File: config.mk
export PLATFORM = asap7
export DESIGN_NAME = spi_master_flat
export DESIGN_NICKNAME = d
export VERILOG_FILES = /design/src/rtl/spi_master_if.sv /design/src/rtl/spi_master.sv /design/src/flat_wrapper.sv
export SDC_FILE = /design/constraint.sdc
export NUM_CORES = 1
export LEC_CHECK = 0
export ABC_AREA = 1
export BUFFER_PORTS_ARGS = -buffer_cell BUFx4_ASAP7_75t_R
export CORE_MARGIN = 2.5
export CORE_UTILIZATION = 35
export CORNER = BC
export DETAILED_ROUTE_END_ITERATION = 8
export PLACE_DENSITY = 0.61
export SLEW_MARGIN = 20
export SYNTH_ARGS = -nofsm -noshare
export SYNTH_HDL_FRONTEND = slang
export SYNTH_SLANG_ARGS = --single-unit
File: constraint.sdc
# times in ps, capacitances in fF
create_clock -name clk -period 180 [get_ports clk]
set_input_delay 36 -clock clk [delete_from_list [all_inputs] [get_ports clk]]
set_output_delay 36 -clock clk [all_outputs]
set_load 2 [all_outputs]
File: src/rtl/spi_master_if.sv
// rtl/spi_master_if.sv - system handshake and SPI pins of spi_master
interface spi_master_if #(
  parameter int DATA_WIDTH = 8
) ();
  logic                  start;
  logic [DATA_WIDTH-1:0] masterDataToSend;
  logic [DATA_WIDTH-1:0] masterDataReceived;
  logic                  busy;
  logic                  done;
  logic                  sclk;
  logic                  CS;
  logic                  MOSI;
  logic                  MISO;

  modport master (
    input  start, masterDataToSend, MISO,
    output masterDataReceived, busy, done, sclk, CS, MOSI
  );

  modport slave (
    output start, masterDataToSend, MISO,
    input  masterDataReceived, busy, done, sclk, CS, MOSI
  );
endinterface

File: src/rtl/spi_master.sv
// rtl/spi_master.sv - mode-0 SPI master, one word per start strobe
// SPI_MASTER_LOOPBACK_EN: rx samples internal MOSI instead of the MISO pin
module spi_master #(
  parameter int DATA_WIDTH = 8,
  parameter int CLK_DIV    = 2
) (
  input logic          clk,
  input logic          reset,
  spi_master_if.master bus
);
  localparam int DIV_W = (CLK_DIV > 1) ? $clog2(CLK_DIV) : 1;
  localparam int CNT_W = $clog2(DATA_WIDTH + 1);
  localparam logic [DIV_W-1:0] DIV_LAST = DIV_W'(CLK_DIV - 1);
  localparam logic [CNT_W-1:0] BITS     = CNT_W'(DATA_WIDTH);
  localparam logic [CNT_W-1:0] LAST_BIT = CNT_W'(DATA_WIDTH - 1);

  typedef enum logic [2:0] {IDLE, SETUP, XFER_HI, XFER_LO, HOLD, GAP} state_t;

  state_t                state_q, state_d;
  logic [DIV_W-1:0]      div_q, div_d;
  logic [CNT_W-1:0]      bit_q, bit_d;
  logic [DATA_WIDTH-1:0] tx_q, tx_d;
  logic [DATA_WIDTH-1:0] rx_q, rx_d;
  logic [DATA_WIDTH-1:0] rdata_q, rdata_d;
  logic                  sclk_q, sclk_d;
  logic                  cs_q, cs_d;
  logic                  mosi_q, mosi_d;
  logic                  busy_q, busy_d;
  logic                  done_q, done_d;
  logic                  rx_bit;
  logic                  div_last;
  logic [DATA_WIDTH-1:0] rx_shift;

`ifdef SPI_MASTER_LOOPBACK_EN
  logic unused_miso;
  assign unused_miso = bus.MISO;
  assign rx_bit      = mosi_q;
`else
  assign rx_bit      = bus.MISO;
`endif

  assign div_last = (div_q == DIV_LAST);
  assign rx_shift = {rx_q[DATA_WIDTH-2:0], rx_bit};

  always_comb begin
    state_d = state_q;
    div_d   = (state_q == IDLE || div_last) ? '0 : div_q + 1'b1;
    bit_d   = bit_q;
    tx_d    = tx_q;
    rx_d    = rx_q;
    rdata_d = rdata_q;
    sclk_d  = sclk_q;
    cs_d    = cs_q;
    mosi_d  = mosi_q;
    busy_d  = busy_q;
    done_d  = 1'b0;
    case (state_q)
      IDLE: begin
        if (bus.start) begin
          tx_d    = bus.masterDataToSend;
          mosi_d  = bus.masterDataToSend[DATA_WIDTH-1];
          cs_d    = 1'b0;
          busy_d  = 1'b1;
          bit_d   = '0;
          state_d = SETUP;
        end
      end
      SETUP: begin
        if (div_last) begin
          sclk_d  = 1'b1;
          rx_d    = rx_shift;
          state_d = XFER_HI;
        end
      end
      XFER_HI: begin
        if (div_last) begin
          sclk_d  = 1'b0;
          bit_d   = bit_q + 1'b1;
          state_d = XFER_LO;
          // The last bit stays on MOSI through the trailing low half-period.
          if (bit_q != LAST_BIT) begin
            tx_d   = tx_q << 1;
            mosi_d = tx_q[DATA_WIDTH-2];
          end
        end
      end
      XFER_LO: begin
        if (div_last) begin
          if (bit_q == BITS) begin
            state_d = HOLD;
          end else begin
            sclk_d  = 1'b1;
            rx_d    = rx_shift;
            state_d = XFER_HI;
          end
        end
      end
      HOLD: begin
        if (div_last) begin
          cs_d    = 1'b1;
          mosi_d  = 1'b0;
          rdata_d = rx_q;
          done_d  = 1'b1;
          state_d = GAP;
        end
      end
      GAP: begin
        if (div_last) begin
          busy_d  = 1'b0;
          state_d = IDLE;
        end
      end
      default: state_d = IDLE;
    endcase
  end

  always_ff @(posedge clk or negedge reset) begin
    if (!reset) begin
      state_q <= IDLE;
      div_q   <= '0;
      bit_q   <= '0;
      tx_q    <= '0;
      rx_q    <= '0;
      rdata_q <= '0;
      sclk_q  <= 1'b0;
      cs_q    <= 1'b1;
      mosi_q  <= 1'b0;
      busy_q  <= 1'b0;
      done_q  <= 1'b0;
    end else begin
      state_q <= state_d;
      div_q   <= div_d;
      bit_q   <= bit_d;
      tx_q    <= tx_d;
      rx_q    <= rx_d;
      rdata_q <= rdata_d;
      sclk_q  <= sclk_d;
      cs_q    <= cs_d;
      mosi_q  <= mosi_d;
      busy_q  <= busy_d;
      done_q  <= done_d;
    end
  end

  assign bus.masterDataReceived = rdata_q;
  assign bus.busy               = busy_q;
  assign bus.done               = done_q;
  assign bus.sclk               = sclk_q;
  assign bus.CS                 = cs_q;
  assign bus.MOSI               = mosi_q;
endmodule
File: src/flat_wrapper.sv
// flat-port wrapper written by rule: the top's interface ports become plain ports
module spi_master_flat 
#(
  parameter int DATA_WIDTH = 8,
  parameter int CLK_DIV    = 2
)
  (clk, reset, bus_start, bus_masterDataToSend, bus_MISO, bus_masterDataReceived, bus_busy, bus_done, bus_sclk, bus_CS, bus_MOSI);
  spi_master_if #(.DATA_WIDTH(DATA_WIDTH)) bus_i ();
  input logic clk;
  input logic reset;
  input wire logic [$bits(bus_i.start)-1:0] bus_start;
  input wire logic [$bits(bus_i.masterDataToSend)-1:0] bus_masterDataToSend;
  input wire logic [$bits(bus_i.MISO)-1:0] bus_MISO;
  output wire logic [$bits(bus_i.masterDataReceived)-1:0] bus_masterDataReceived;
  output wire logic [$bits(bus_i.busy)-1:0] bus_busy;
  output wire logic [$bits(bus_i.done)-1:0] bus_done;
  output wire logic [$bits(bus_i.sclk)-1:0] bus_sclk;
  output wire logic [$bits(bus_i.CS)-1:0] bus_CS;
  output wire logic [$bits(bus_i.MOSI)-1:0] bus_MOSI;
  assign bus_i.start = bus_start;
  assign bus_i.masterDataToSend = bus_masterDataToSend;
  assign bus_i.MISO = bus_MISO;
  assign bus_masterDataReceived = bus_i.masterDataReceived;
  assign bus_busy = bus_i.busy;
  assign bus_done = bus_i.done;
  assign bus_sclk = bus_i.sclk;
  assign bus_CS = bus_i.CS;
  assign bus_MOSI = bus_i.MOSI;
  spi_master #(.DATA_WIDTH(DATA_WIDTH), .CLK_DIV(CLK_DIV)) u_core (.clk(clk), .reset(reset), .bus(bus_i));
endmodule
Yosys cells after proc, flatten, opt, wreduce, memory -nomap -nowiden
Cells that the tools add are included.
{"block": "classes", "n_addsub": 2, "n_mux": 35, "n_eq_ne": 15, "n_reduce_logical": 17}
{"operator": "2-to-1 mux 8 bit", "n": 3}
{"operator": "2-to-1 mux 3 bit", "n": 7}
{"operator": "2-to-1 mux 7 bit", "n": 3}
{"operator": "case mux 3 bit (6 select lines)", "n": 1}
{"operator": "case mux 8 bit (2 select lines)", "n": 1}
{"operator": "case mux 7 bit (2 select lines)", "n": 1}
{"operator": "2-to-1 mux 1 bit", "n": 12}
{"operator": "!= test 2 x 1 -> 1 bit (second input constant)", "n": 6}
{"operator": "AND reduction 5 bit", "n": 2}
{"operator": "AND reduction 3 bit", "n": 3}
{"operator": "2-to-1 mux 4 bit", "n": 2}
{"operator": "case mux 4 bit (2 select lines)", "n": 1}
{"operator": "AND reduction 4 bit", "n": 2}
{"operator": "nonzero test 2 bit", "n": 4}
{"operator": "equality test 3 x 2 -> 1 bit (second input constant)", "n": 2}
{"operator": "equality test 3 bit (second input constant)", "n": 2}
{"operator": "case mux 1 bit (3 select lines)", "n": 2}
{"operator": "AND reduction 6 bit", "n": 1}
{"operator": "nonzero test 3 bit", "n": 2}
{"operator": "adder 4 x 1 -> 4 bit (second input constant)", "n": 1}
{"operator": "equality test 4 bit (second input constant)", "n": 1}
{"operator": "!= test 2 bit (second input constant)", "n": 2}
{"operator": "!= test 4 x 3 -> 1 bit (second input constant)", "n": 1}
{"operator": "case mux 1 bit (2 select lines)", "n": 2}
{"operator": "other kinds (5)", "n": 5}
{"block": "word_totals", "inputBits": 12, "ff_bits": 36, "word_cells": 80, "output_inout_bits": 13}

Longest topological paths before layout
Gate-level depths: netlist of the first run.
{"block": "depth", "depth_word": 4, "depth_mapped": 8, "mapped_depth_nobuf": 7}

Worst setup path before layout of the first run
No wires, ideal clock.
{"block": "synth_path", "path_kind": "flip-flop to flip-flop", "startpoint": "register u_core.div_q, in the netlist u_core.div_last", "endpoint": "register u_core.rx_q[1]", "required_time_ps": 164.6, "synth_period_minus_slack_ps": 180.8, "stages_incl_launch_ff": 7, "path_buffers": 1, "arrival_ps": 165.4, "setup_time_ps": 15.4, "path_slack_ps": -0.8, "cell_sequence": "DFFASRHQNx1 > INVx2 > AND3x1 > AND2x2 > BUFx3 > NAND2x1 > OAI21x1"}
{"block": "synth_between", "elab_chain_cells": 2, "elab_cells_between_ends": 3, "classes_between": "eq/ne: 2; reduce/logical: 1"}
{"item": "from (decl)", "line": "spi_master.sv:20", "rtl": "logic [DIV_W-1:0] div_q, div_d;"}
{"item": "from (signal assigned)", "line": "spi_master.sv:132", "rtl": "div_q <= div_d;"}
{"item": "!= test 2 x 1 -> 1 bit (no source line)"}
{"item": "AND reduction 4 bit (no source line) (*)"}
{"item": "to (signal assigned)", "line": "spi_master.sv:135", "rtl": "rx_q <= rx_d;"}
{"item": "to (decl)", "line": "spi_master.sv:23", "rtl": "logic [DATA_WIDTH-1:0] rx_q, rx_d;"}
Mark *: on every way between the ends. The rest lies on a longest branch, timed or not.
A chain may end at the register's enable or synchronous reset.

Worst setup path in the final report of the first run
{"block": "layout_path", "startpoint": "register u_core.state_q[0]", "endpoint": "register u_core.rx_q[1]"}
{"block": "layout_between", "elab_chain_cells": 3, "elab_cells_between_ends": 8, "classes_between": "eq/ne: 5; mux: 1; reduce/logical: 2"}
{"item": "from (decl)", "line": "spi_master.sv:19", "rtl": "state_t state_q, state_d;"}
{"item": "from (signal assigned)", "line": "spi_master.sv:131", "rtl": "state_q <= state_d;"}
{"item": "equality test 3 x 2 -> 1 bit / equality test 3 x 1 -> 1 bit (equally long branches)", "line": "spi_master.sv:57", "rtl": "case (state_q)"}
{"item": "!= test 2 x 1 -> 1 bit (no source line) (tied with other cells)"}
{"item": "AND reduction 4 bit (no source line)"}
Parallel ways exist; a longest one is shown, timed or not.

==> results.rst, run 1 <==
.. list-table::
   :header-rows: 1

   * - Metric
     - Value
   * - CTS tree
     - built
   * - Final setup violation count
     - 0
   * - HPWL reported at the end of detailed placement
     - 439 um
   * - Number of nets with antenna violations after detailed routing
     - 0
   * - Standard cell core area
     - 82.8 um2
   * - Count of cell types in the netlist
     - 26
   * - Endpoints failing hold
     - 0
   * - Clock root cell
     - BUFx2_ASAP7_75t_R
   * - Worst R2R Start
     - u_core.state_q[0]
   * - Number of register bits inferred by synthesis
     - 36
   * - Netlist Area Pre-Place
     - 30.7 um2
   * - Critical path buffers and inverters
     - 2
   * - Cell class contributing the biggest share of worst-path delay
     - flip-flops
   * - Outcome
     - completed
   * - Wire length of the first global-routing pass
     - 908 um
   * - Post-Place Worst Slack
     - -0.133 ps
   * - Worst EP required
     - 206 ps
   * - Post-synth top flop
     - DFFASRHQNx1_ASAP7_75t_R
   * - Biggest cell delay along the critical path
     - 63 ps
   * - Area leader, netlist
     - DFFASRHQNx1_ASAP7_75t_R
   * - Fraction of the yosys area taken by sequential cells
     - 0.445
   * - Total detailed-routing wirelength
     - 558 um
   * - Post-synthesis instance total
     - 220
   * - Critical path launch point type
     - flop
   * - Accumulated negative setup slack
     - 0 ps
   * - Most used cells in the layout excluding fill and tap cells
     - INVx1_ASAP7_75t_R (38), DFFASRHQNx1_ASAP7_75t_R (36), TIEHIx1_ASAP7_75t_R (36)
   * - Maximum net fanout on the critical path
     - 7
   * - TritonCTS buffer count
     - 5
   * - # H-tree levels
     - 2
   * - Setup Crit Path Kind
     - reg -> reg
   * - Clk Latency, worst-skew pair
     - 40 ps
   * - Total power divided by cell area
     - 42200 nW/um2
   * - RePlAce Congestion
     - 0.550
   * - Capture point of the worst reg-to-reg path
     - u_core.rx_q[1]
   * - Detailed-route DRC error count
     - 0
   * - Number of inserted diodes
     - 0
   * - Sinks on Clock Net
     - 36
   * - Vias after detailed routing
     - 2031
   * - Post-synth top area share
     - 0.445
   * - Width of the chip
     - 14.4 um
   * - Worst hold path class
     - in -> async
   * - Total instance count after detailed placement
     - 362
   * - RSZ-0062 raised after global routing
     - true
   * - Register clock-pin slew on the reported worst setup and hold paths
     - 26 ps
   * - Maximum achievable frequency
     - 5640 MHz
   * - Crit path time final
     - 177 ps
   * - Share of final-layout standard cells stronger than drive strength 1
     - 0.289
   * - Post-CTS Hold Buffers
     - 0
   * - Final Net Count
     - 326
   * - Starting density of the core
     - 0.371
   * - Vias in the first global route
     - 1896
   * - Most common cell after layout, fill and taps aside
     - INVx1_ASAP7_75t_R
   * - Average wire length per cell after detail routing
     - 1.46 um
   * - Fin Clk Skew
     - 3.92 ps
   * - Die outline area
     - 206 um2
   * - M2 Routed Length
     - 220 um
   * - Reg2reg setup slack
     - 3 ps
   * - Final global-route overflow total
     - 0
   * - Final standard cell count with taps included and fillers excluded
     - 381
   * - Proportion of synthesized flip-flops having asynchronous set or reset
     - 1.00
   * - Max Root-Sink Buffers
     - 2
   * - Post-Route Utilization
     - 0.489
   * - Max-slew headroom
     - 0.768
   * - Total length of routed M3 wires
     - 286 um
   * - Via-to-Cell Ratio
     - 5.33
   * - Crit path arrival time
     - 203 ps
   * - Setup slack of the critical path after layout
     - 2.60 ps
   * - Post-synthesis to final-layout area growth
     - 31.7%
   * - Leakage power
     - 0.0211 uW
   * - Cell with the biggest individual delay on the critical path
     - DFFASRHQNx1_ASAP7_75t_R
   * - M4 WL post-DR
     - 32 um
   * - Mean instance size in the synthesized netlist
     - 0.140 um2
   * - Worst VDD drop
     - 10.4 mV
   * - Number of fill cells
     - 460
   * - Slew @ Worst Pin
     - 74.1 ps
   * - Yosys warning total
     - 1
   * - Die height
     - 14.4 um
   * - 1st-pass router iterations
     - 3
   * - Port bufs
     - 24
   * - I/O pin cnt
     - 25
   * - Maximum number of pins on one net before global-route repair
     - 37
   * - Total routing usage reported by global routing
     - 0.0336
   * - Final Cycle Share
     - 0.986
   * - Num rows
     - 33
   * - DRC marker count from the first detailed-route iteration
     - 46
   * - Number of max-slew violations in the final report
     - 0
   * - Number of max-cap violations
     - 0
   * - Worst Reg-to-Reg Cells
     - 7
   * - Cells taking the most area after synthesis
     - DFFASRHQNx1_ASAP7_75t_R (44%), OAI21x1_ASAP7_75t_R (12%), NAND2x1_ASAP7_75t_R (9.4%), INVx1_ASAP7_75t_R (6.0%), NAND3x1_ASAP7_75t_R (5.2%)
   * - Cell-by-cell listing of the critical path
     - BUFx3 -> NOR2x1 -> NAND3x1 -> AND2x4 -> BUFx6f -> NAND2x1 -> OAI21x1
   * - Crit end category
     - flop
[sequential cells by signal, summed over array words and instances (netlist names)]
register and cells:
u_core.tx_q 7, u_core.bus.done 1, u_core.rx_q 8, u_core.div_last 1, u_core.bus.busy 1, u_core.bus.masterDataReceived 8, u_core.bus.MOSI 1, u_core.bus.sclk 1
u_core.bit_q 4, u_core.bus.CS 1, u_core.state_q 3
[report_power, final]
group | internal, uW | total, uW | switching [uW]
logic | 432 | 984 | 552
registers | 422 | 494 | 71.9
clock network | 117 | 227 | 109
[stage by stage]
stage / cell area [um2] / hold WS (ps) / power (uW)
2_1_floorplan: 32.3 / 10.2 / 1210
3_3_place_gp: 38.2 / 37.9 / 1400
3_5_place_dp: 38.2 / 38.1 / 1400
4_1_cts: 39.7 / 4.77 / 1660
5_1_grt: 40.4 / 0.902 / 1770
6_report: 40.4 / 3.31 / 1700
[how the worst max path moves through the flow]
| stage | startpoint | endpoint | slack (ps) | depth (start not counted) |
|---|---|---|---|---|
| after floorplan | u_core.div_last | u_core.rx_q[1] | 2 | 6 |
| after global placement | u_core.state_q[0] | u_core.bit_q[2] | 0.8 | 7 |
| after detailed placement | u_core.state_q[0] | u_core.bit_q[2] | -0.1 | 7 |
| after CTS | u_core.state_q[0] | u_core.rx_q[5] | 0.3 | 7 |
| after global routing | u_core.state_q[2] | u_core.state_q[1] | -4 | 8 |
| final | u_core.state_q[0] | u_core.rx_q[1] | 3 | 7 |
[cells by family after synthesis]
group,after synthesis,share of synthesized area
buf+inv,52,0.0950
compound gates,54,0.194
other cells,1,0.00143
simple gates,77,0.265
flops,36,0.445
[routing by layer]
metal | track usage | vias to the layer above | part of all wire
M7 | 0 | - | 0
M6 | 0 | 0 | 0
M5 | 0.0129 | 0 | 0.034
M4 | 0.0111 | 25 | 0.057
M3 | 0.0682 | 68 | 0.51
M2 | 0.0703 | 1107 | 0.39
M1 | - | 831 | -
[Yosys cell counts, types with 2 or more instances]
cell and instances:
AND2x2_ASAP7_75t_R 4, AO21x1_ASAP7_75t_R 12, AOI21x1_ASAP7_75t_R 5, BUFx6f_ASAP7_75t_R 4, DFFASRHQNx1_ASAP7_75t_R 36, INVx1_ASAP7_75t_R 42
INVx2_ASAP7_75t_R 2, NAND2x1_ASAP7_75t_R 33, NAND2x2_ASAP7_75t_R 3, NAND3x1_ASAP7_75t_R 10, NOR2x1_ASAP7_75t_R 17, NOR2x2_ASAP7_75t_R 4
NOR3x1_ASAP7_75t_R 2, OA21x2_ASAP7_75t_R 4, OAI21x1_ASAP7_75t_R 31
[layout make-up]
cell class	count	area (um2)	area share
Multi-Input combinational cell	131	14.2	0.351
Sequential cell	36	13.6	0.338
Timing Repair Buffer	59	6.04	0.149
Inverter	45	2.11	0.0523
Tap cell	66	1.92	0.0476
Tie cell	36	1.57	0.0389
Clock buffer	7	0.831	0.0206
Clock inverter	1	0.102	0.00252
[timing repair]
item,in CTS,in global routing
setup buffers,5,6
resized for setup,0,8
endpoints found under the setup margin,16,19
pin swaps,1,5
No activity file was read; power rests on OpenSTA's default activity.
==> inputs of run 2 (changes only) <==
--- a/config.mk
+++ b/config.mk
@@ -6,7 +6,7 @@
 export NUM_CORES = 1
 export LEC_CHECK = 0
 export ABC_AREA = 1
-export BUFFER_PORTS_ARGS = -buffer_cell BUFx4_ASAP7_75t_R
+export BUFFER_PORTS_ARGS = -buffer_cell BUFx3_ASAP7_75t_R
 export CORE_MARGIN = 2.5
 export CORE_UTILIZATION = 35
 export CORNER = BC
==> results.rst, run 2 (synthesized netlist as in run 1, its figures left out) <==
.. list-table::
   :header-rows: 1

   * - Metric
     - Value
   * - Outcome
     - completed
   * - Slew @ Worst Pin
     - 91.6 ps
   * - Total routing usage reported by global routing
     - 0.0343
   * - Register clock-pin slew on the reported worst setup and hold paths
     - 28 ps
   * - Critical path launch point type
     - flop
   * - Worst R2R Start
     - u_core.state_q[0]
   * - Port bufs
     - 24
   * - Width of the chip
     - 14.4 um
   * - Crit end category
     - flop
   * - Vias in the first global route
     - 1917
   * - Cell class contributing the biggest share of worst-path delay
     - simple AND/OR/NAND/NOR gates
   * - Die outline area
     - 206 um2
   * - M2 Routed Length
     - 231 um
   * - Standard cell area after detailed placement
     - 37.4 um2
   * - Most used cells in the layout excluding fill and tap cells
     - BUFx3_ASAP7_75t_R (49), INVx1_ASAP7_75t_R (40), DFFASRHQNx1_ASAP7_75t_R (36), TIEHIx1_ASAP7_75t_R (36), NAND2x1_ASAP7_75t_R (33)
   * - Number of max-slew violations in the final report
     - 0
   * - Total power divided by cell area
     - 41500 nW/um2
   * - Die height
     - 14.4 um
   * - Endpoints failing hold
     - 0
   * - Wire length of the first global-routing pass
     - 930 um
   * - Cell with the biggest individual delay on the critical path
     - DFFASRHQNx1_ASAP7_75t_R
   * - Maximum achievable frequency
     - 5740 MHz
   * - Via-to-Cell Ratio
     - 5.51
   * - RePlAce Congestion
     - 0.559
   * - Total length of routed M3 wires
     - 279 um
   * - Final Cycle Share
     - 0.968
   * - TritonCTS buffer count
     - 5
   * - Post-CTS Hold Buffers
     - 0
   * - Starting density of the core
     - 0.371
   * - Detailed-route DRC error count
     - 0
   * - Biggest cell delay along the critical path
     - 46 ps
   * - Number of nets with antenna violations after detailed routing
     - 0
   * - 1st-pass router iterations
     - 4
   * - Number of max-cap violations
     - 0
   * - Total detailed-routing wirelength
     - 568 um
   * - Worst EP required
     - 206 ps
   * - Worst hold path class
     - in -> async
   * - Share of final-layout standard cells stronger than drive strength 1
     - 0.277
   * - Clock root cell
     - BUFx2_ASAP7_75t_R
   * - Crit path time final
     - 174 ps
   * - Worst VDD drop
     - 7.66 mV
   * - Maximum number of pins on one net before global-route repair
     - 37
   * - RSZ-0062 raised after global routing
     - false
   * - Critical path buffers and inverters
     - 2
   * - CTS tree
     - built
   * - I/O pin cnt
     - 25
   * - Num rows
     - 33
   * - Accumulated negative setup slack
     - 0 ps
   * - DRC marker count from the first detailed-route iteration
     - 45
   * - # H-tree levels
     - 2
   * - Most common cell after layout, fill and taps aside
     - BUFx3_ASAP7_75t_R
   * - Max Root-Sink Buffers
     - 2
   * - Sinks on Clock Net
     - 36
   * - Final setup violation count
     - 0
   * - Final global-route overflow total
     - 0
   * - Number of inserted diodes
     - 0
   * - Standard cell core area
     - 82.8 um2
   * - Cell-by-cell listing of the critical path
     - BUFx6f -> AND2x2 -> NAND2x2 -> NOR2x2 -> NOR2x2 -> INVx5 -> NAND2x1 -> OAI21x1
   * - Crit path arrival time
     - 200 ps
   * - Leakage power
     - 0.0197 uW
   * - Worst path most repeated cell
     - NOR2x2_ASAP7_75t_R
   * - Setup Crit Path Kind
     - reg -> reg
   * - HPWL reported at the end of detailed placement
     - 442 um
   * - Cell area after layout
     - 39.3 um2
   * - Fin Clk Skew
     - 4.22 ps
   * - Final Net Count
     - 322
   * - Vias after detailed routing
     - 2078
   * - Clk Latency, worst-skew pair
     - 40 ps
   * - Capture point of the worst reg-to-reg path
     - u_core.bit_q[2]
   * - Post-synthesis to final-layout area growth
     - 28.0%
   * - Average wire length per cell after detail routing
     - 1.51 um
   * - M4 WL post-DR
     - 36 um
   * - Maximum net fanout on the critical path
     - 5
   * - Max-slew headroom
     - 0.714
   * - Reg2reg setup slack
     - 6 ps
   * - Worst Reg-to-Reg Cells
     - 8
[run 2: changes by cell type in the layout (fill, tap and decap cells not counted), moves of 2 or more]
cell,delta
BUFx3_ASAP7_75t_R,+23
BUFx4_ASAP7_75t_R,-24
INVx2_ASAP7_75t_R,-2
INVx1_ASAP7_75t_R,+2
BUFx6f_ASAP7_75t_R,-5
[run 2: metal layers]
| metal | share of wire | vias to the layer above | track usage |
|---|---|---|---|
| M7 | 0 | - | 0 |
| M2 | 0.41 | 1148 | 0.0771 |
| M3 | 0.49 | 79 | 0.0662 |
| M1 | - | 824 | - |
| M5 | 0.037 | 0 | 0.0127 |
| M6 | 0 | 0 | 0 |
| M4 | 0.063 | 27 | 0.0106 |
[run 2: worst max-delay path by stage]
stage                            from         endpoint  slack (ps)  depth (start not counted)
detailed placement  u_core.state_q[0]  u_core.bit_q[2]          -6                          7
finish              u_core.state_q[0]  u_core.bit_q[2]           6                          8
floorplan             u_core.div_last   u_core.rx_q[1]           2                          6
CTS                 u_core.state_q[2]  u_core.bit_q[0]       -0.05                          6
global placement    u_core.state_q[0]  u_core.bit_q[2]          -4                          7
global route        u_core.state_q[0]  u_core.bit_q[2]         0.1                          8
[run 2: per-stage QoR]
stage | total power [uW] | setup WS [ps] | std cells | util | hold WS (ps)
after floorplan | 1210 | 1.78 | 255 | - | 10.2
after global placement | 1370 | -4.11 | 360 | 0.452 | 38.2
after detailed placement | 1370 | -6.32 | 360 | 0.452 | 38.4
after CTS | 1580 | -0.0468 | 370 | 0.464 | 4.10
after global routing | 1700 | 0.149 | 377 | 0.475 | 1.93
final | 1630 | 5.67 | 377 | 0.475 | 1.59
[run 2: repair_timing]
item	4_1_cts	5_1_grt
gates cloned	0	1
resized for setup	0	8
pin swaps	0	4
endpoints found under the setup margin	19	18
setup buffers	2	6
[run 2: layout make-up]
type                    instances  area (um2)
clock buffers                   6       0.598
clock inverters                 2       0.160
multi-input cells             132        14.3
repair buffers                 54        4.99
well taps                      66        1.92
fillers                       479        43.5
flip-flops and latches         36        13.6
tie cells                      36        1.57
inverters                      45        2.08
[run 2: power breakdown]
group / internal (uW) / total, uW / switching [uW] / leakage, uW
sequential: 422 / 486 / 64.1 / 0.00413
clock: 81.8 / 190 / 109 / 0.000560
combinational: 391 / 954 / 563 / 0.0150
total: 894 / 1630 / 736 / 0.0197
==> inputs of run 3 (changes only) <==
--- a/config.mk
+++ b/config.mk
@@ -5,7 +5,7 @@
 export SDC_FILE = /design/constraint.sdc
 export NUM_CORES = 1
 export LEC_CHECK = 0
-export ABC_AREA = 1
+export ABC_AREA = 0
 export BUFFER_PORTS_ARGS = -buffer_cell BUFx3_ASAP7_75t_R
 export CORE_MARGIN = 2.5
 export CORE_UTILIZATION = 35
==> results.rst, run 3 <==
.. list-table::
   :header-rows: 1

   * - Metric
     - Value
   * - Most common cell after layout, fill and taps aside
     - BUFx3_ASAP7_75t_R
   * - Post-synthesis share of cell area spent on xor and xnor gates
     - 0
   * - Fraction of the yosys area taken by sequential cells
     - 0.504
   * - Number of max-slew violations in the final report
     - 0
   * - Reg power frac
     - 0.363
   * - Number of nets with antenna violations after detailed routing
     - 0
   * - Most numerous cell types in the synthesized netlist
     - DFFASRHQNx1_ASAP7_75t_R (36), INVx1_ASAP7_75t_R (26), OA21x2_ASAP7_75t_R (13), NAND2x1_ASAP7_75t_R (12), AO21x1_ASAP7_75t_R (10)
   * - Count of cell types in the netlist
     - 32
   * - Leakage power
     - 0.0169 uW
   * - Die outline area
     - 190 um2
   * - Final global-route overflow total
     - 0
   * - Switch Pwr
     - 519 uW
   * - Yosys warning total
     - 1
   * - Total routing usage reported by global routing
     - 0.0329
   * - Clock share of power
     - 0.146
   * - Cell class contributing the biggest share of worst-path delay
     - buffers and inverters
   * - Share of final-layout standard cells stronger than drive strength 1
     - 0.386
   * - Detailed-route DRC error count
     - 0
   * - Simple-Gate Fraction of Synth Area
     - 0.177
   * - Vias after detailed routing
     - 1737
   * - Port bufs
     - 24
   * - Total detailed-routing wirelength
     - 492 um
   * - Setup Crit Path Kind
     - reg -> reg
   * - I/O pin cnt
     - 25
   * - Standard cell core area
     - 73.2 um2
   * - Worst hold path class
     - in -> reg
   * - Power after layout
     - 1320 uW
   * - Mean instance size in the synthesized netlist
     - 0.155 um2
   * - Area of all sequential standard cells
     - 13.6 um2
   * - Number of register bits inferred by synthesis
     - 36
   * - Post-synth top flop
     - DFFASRHQNx1_ASAP7_75t_R
   * - Proportion of synthesized flip-flops having asynchronous set or reset
     - 1.00
   * - # H-tree levels
     - 2
   * - Wire length of the first global-routing pass
     - 819 um
   * - Total power divided by cell area
     - 39600 nW/um2
   * - RePlAce Congestion
     - 0.516
   * - Final setup violation count
     - 0
   * - DRC marker count from the first detailed-route iteration
     - 23
   * - HPWL reported at the end of detailed placement
     - 380 um
   * - Biggest cell delay along the critical path
     - 45 ps
   * - 1st-pass router iterations
     - 2
   * - Most used cells in the layout excluding fill and tap cells
     - BUFx3_ASAP7_75t_R (38), DFFASRHQNx1_ASAP7_75t_R (36), TIEHIx1_ASAP7_75t_R (36)
   * - Post-synthesis instance total
     - 175
   * - Sinks on Clock Net
     - 36
   * - Fin Clk Skew
     - 4.42 ps
   * - Max Root-Sink Buffers
     - 2
   * - Clock root cell
     - BUFx2_ASAP7_75t_R
   * - Worst path most repeated cell
     - BUFx3_ASAP7_75t_R
   * - Most frequent cell after synthesis
     - DFFASRHQNx1_ASAP7_75t_R
   * - Starting density of the core
     - 0.370
   * - CTS tree
     - built
   * - Via-to-Cell Ratio
     - 5.59
   * - Worst VDD drop
     - 7.40 mV
   * - RSZ-0062 raised after global routing
     - false
   * - Accumulated negative setup slack
     - 0 ps
   * - Number of max-cap violations
     - 0
   * - Number of fill cells
     - 397
   * - Fraction of the mapped netlist area in compound gates
     - 0.222
   * - Post-synthesis to final-layout area growth
     - 23.5%
   * - Clk Latency, worst-skew pair
     - 40 ps
   * - Maximum number of pins on one net before global-route repair
     - 30
   * - Area leader, netlist
     - DFFASRHQNx1_ASAP7_75t_R
   * - Outcome
     - completed
   * - Final Net Count
     - 260
   * - Average wire length per cell after detail routing
     - 1.58 um
   * - Cells taking the most area after synthesis
     - DFFASRHQNx1_ASAP7_75t_R (50%), OA21x2_ASAP7_75t_R (4.9%), INVx1_ASAP7_75t_R (4.2%), NAND2x1_ASAP7_75t_R (3.9%), AO22x2_ASAP7_75t_R (3.8%)
   * - Register clock-pin slew on the reported worst setup and hold paths
     - 27 ps
   * - Crit path arrival time
     - 201 ps
   * - Post-synthesis adder-cell area fraction
     - 0
   * - Main combinational cell family by area after synthesis
     - compound AO/OA/AOI/OAI gates
   * - Number of inserted diodes
     - 0
   * - Critical path buffers and inverters
     - 3
   * - Die height
     - 13.8 um
   * - Post-synth top area share
     - 0.504
   * - Worst EP required
     - 207 ps
   * - Net Sw Frac
     - 0.392
   * - Maximum net fanout on the critical path
     - 7
   * - Cell internal pwr
     - 805 uW
   * - TritonCTS buffer count
     - 5
   * - Footprint of the multi-input gates
     - 10.8 um2
   * - Slew @ Worst Pin
     - 71.7 ps
   * - Netlist Area Pre-Place
     - 27.1 um2
   * - Maximum achievable frequency
     - 5750 MHz
   * - Crit end category
     - flop
   * - Crit path time final
     - 174 ps
   * - Final Cycle Share
     - 0.967
   * - Width of the chip
     - 13.8 um
   * - Endpoints failing hold
     - 0
   * - Worst hold slack across all endpoints
     - 4.53 ps
   * - Vias in the first global route
     - 1668
   * - Power share of the combinational group
     - 0.491
   * - Max-slew headroom
     - 0.776
   * - Critical path launch point type
     - flop
   * - Cell with the biggest individual delay on the critical path
     - DFFASRHQNx1_ASAP7_75t_R
   * - Cell-by-cell listing of the critical path
     - BUFx3 -> INVx5 -> AO21x1 -> AND3x2 -> BUFx3 -> AO22x2
   * - Num rows
     - 31
-- run 3: cell count changes after synthesis, sizes merged, moves of 2 or more --
cell and change:
AOI21 +2, OAI21 -28, INV -15, AND2 +4, OR2 +2, OR3 +2, NAND3 -10, NOR2 -11
OA211 +3, AO22 +13, AND3 +5, NAND2 -22, OA21 +9
-- run 3: routing by layer --
metal	up-vias	GRT usage	routed length, um
M1	683	-	-
M2	981	0.0697	202
M3	54	0.0627	238
M4	19	0.0140	33
M5	0	0.0144	18
M6	0	0	0
M7	-	0	0
-- run 3: worst register-to-register path, stage delays in order (launching register included) --
cell	delay [ps]
DFFASRHQNx1_ASAP7_75t_R	45
BUFx3_ASAP7_75t_R	20
INVx5_ASAP7_75t_R	9
AO21x1_ASAP7_75t_R	16
AND3x2_ASAP7_75t_R	32
BUFx3_ASAP7_75t_R	22
AO22x2_ASAP7_75t_R	18
-- run 3: logic make-up (layout without fill, tap and decap cells) --
group	Yosys count	count (layout)
buffers and inverters	38	77
AND/OR/NAND/NOR	47	47
AO/OA/AOI/OAI	53	53
other	1	36
flip-flops	36	36
-- run 3: path summary, 6_finish.rpt --
path	start	to	slack, ps	cells past startpoint
worst max-delay path	u_core.state_q[1]	u_core.tx_q[4]	6	6
worst min-delay path	bus_masterDataToSend[0]	u_core.tx_q[0]	5	2
worst max register to register	u_core.state_q[1]	u_core.tx_q[4]	6	6
worst min register to register	u_core.bus.CS	u_core.bus.CS	39	1
max in group asynchronous	reset	u_core.bit_q[3]	114	3
min in group asynchronous	reset	u_core.tx_q[4]	9	2
-- run 3: final cells by class --
type,instances,share of cell area
tap,62,0.0540
inverter,30,0.0440
tie,36,0.0471
timing repair buffer,39,0.102
sequential,36,0.408
clock inverter,2,0.00479
multi-input combinational,100,0.323
clock buffer,6,0.0179
-- run 3: power groups by stage --
stage          Combinational (uW)  Clock, uW  Sequential (uW)
3_5_place_dp                  646          0              494
5_1_grt                       686        207              489
3_3_place_gp                  642          0              492
6_report                      650        194              481
2_1_floorplan                 550          0              498
4_1_cts                       654        196              482
-- run 3: timing repair --
action                     in CTS  in global routing
setup endpoints to repair       6                  7
resized for setup               0                  1
setup buffers                   2                  0
hold buffers                    1                  0
pin swaps                       0                  1
hold endpoints to repair        3                  0
-- run 3: through the flow --
| step | instance area (um2) | utilization | cells | setup WS (ps) |
|---|---|---|---|---|
| after floorplan | 28.6 | - | 210 | 7.36 |
| final | 33.5 | 0.457 | 311 | 6.01 |
| after global routing | 33.5 | 0.457 | 311 | 0.793 |
| after detailed placement | 32.4 | 0.443 | 300 | 3.31 |
| after CTS | 33.4 | 0.457 | 311 | 1.96 |
| after global placement | 32.4 | 0.443 | 300 | 5.02 |
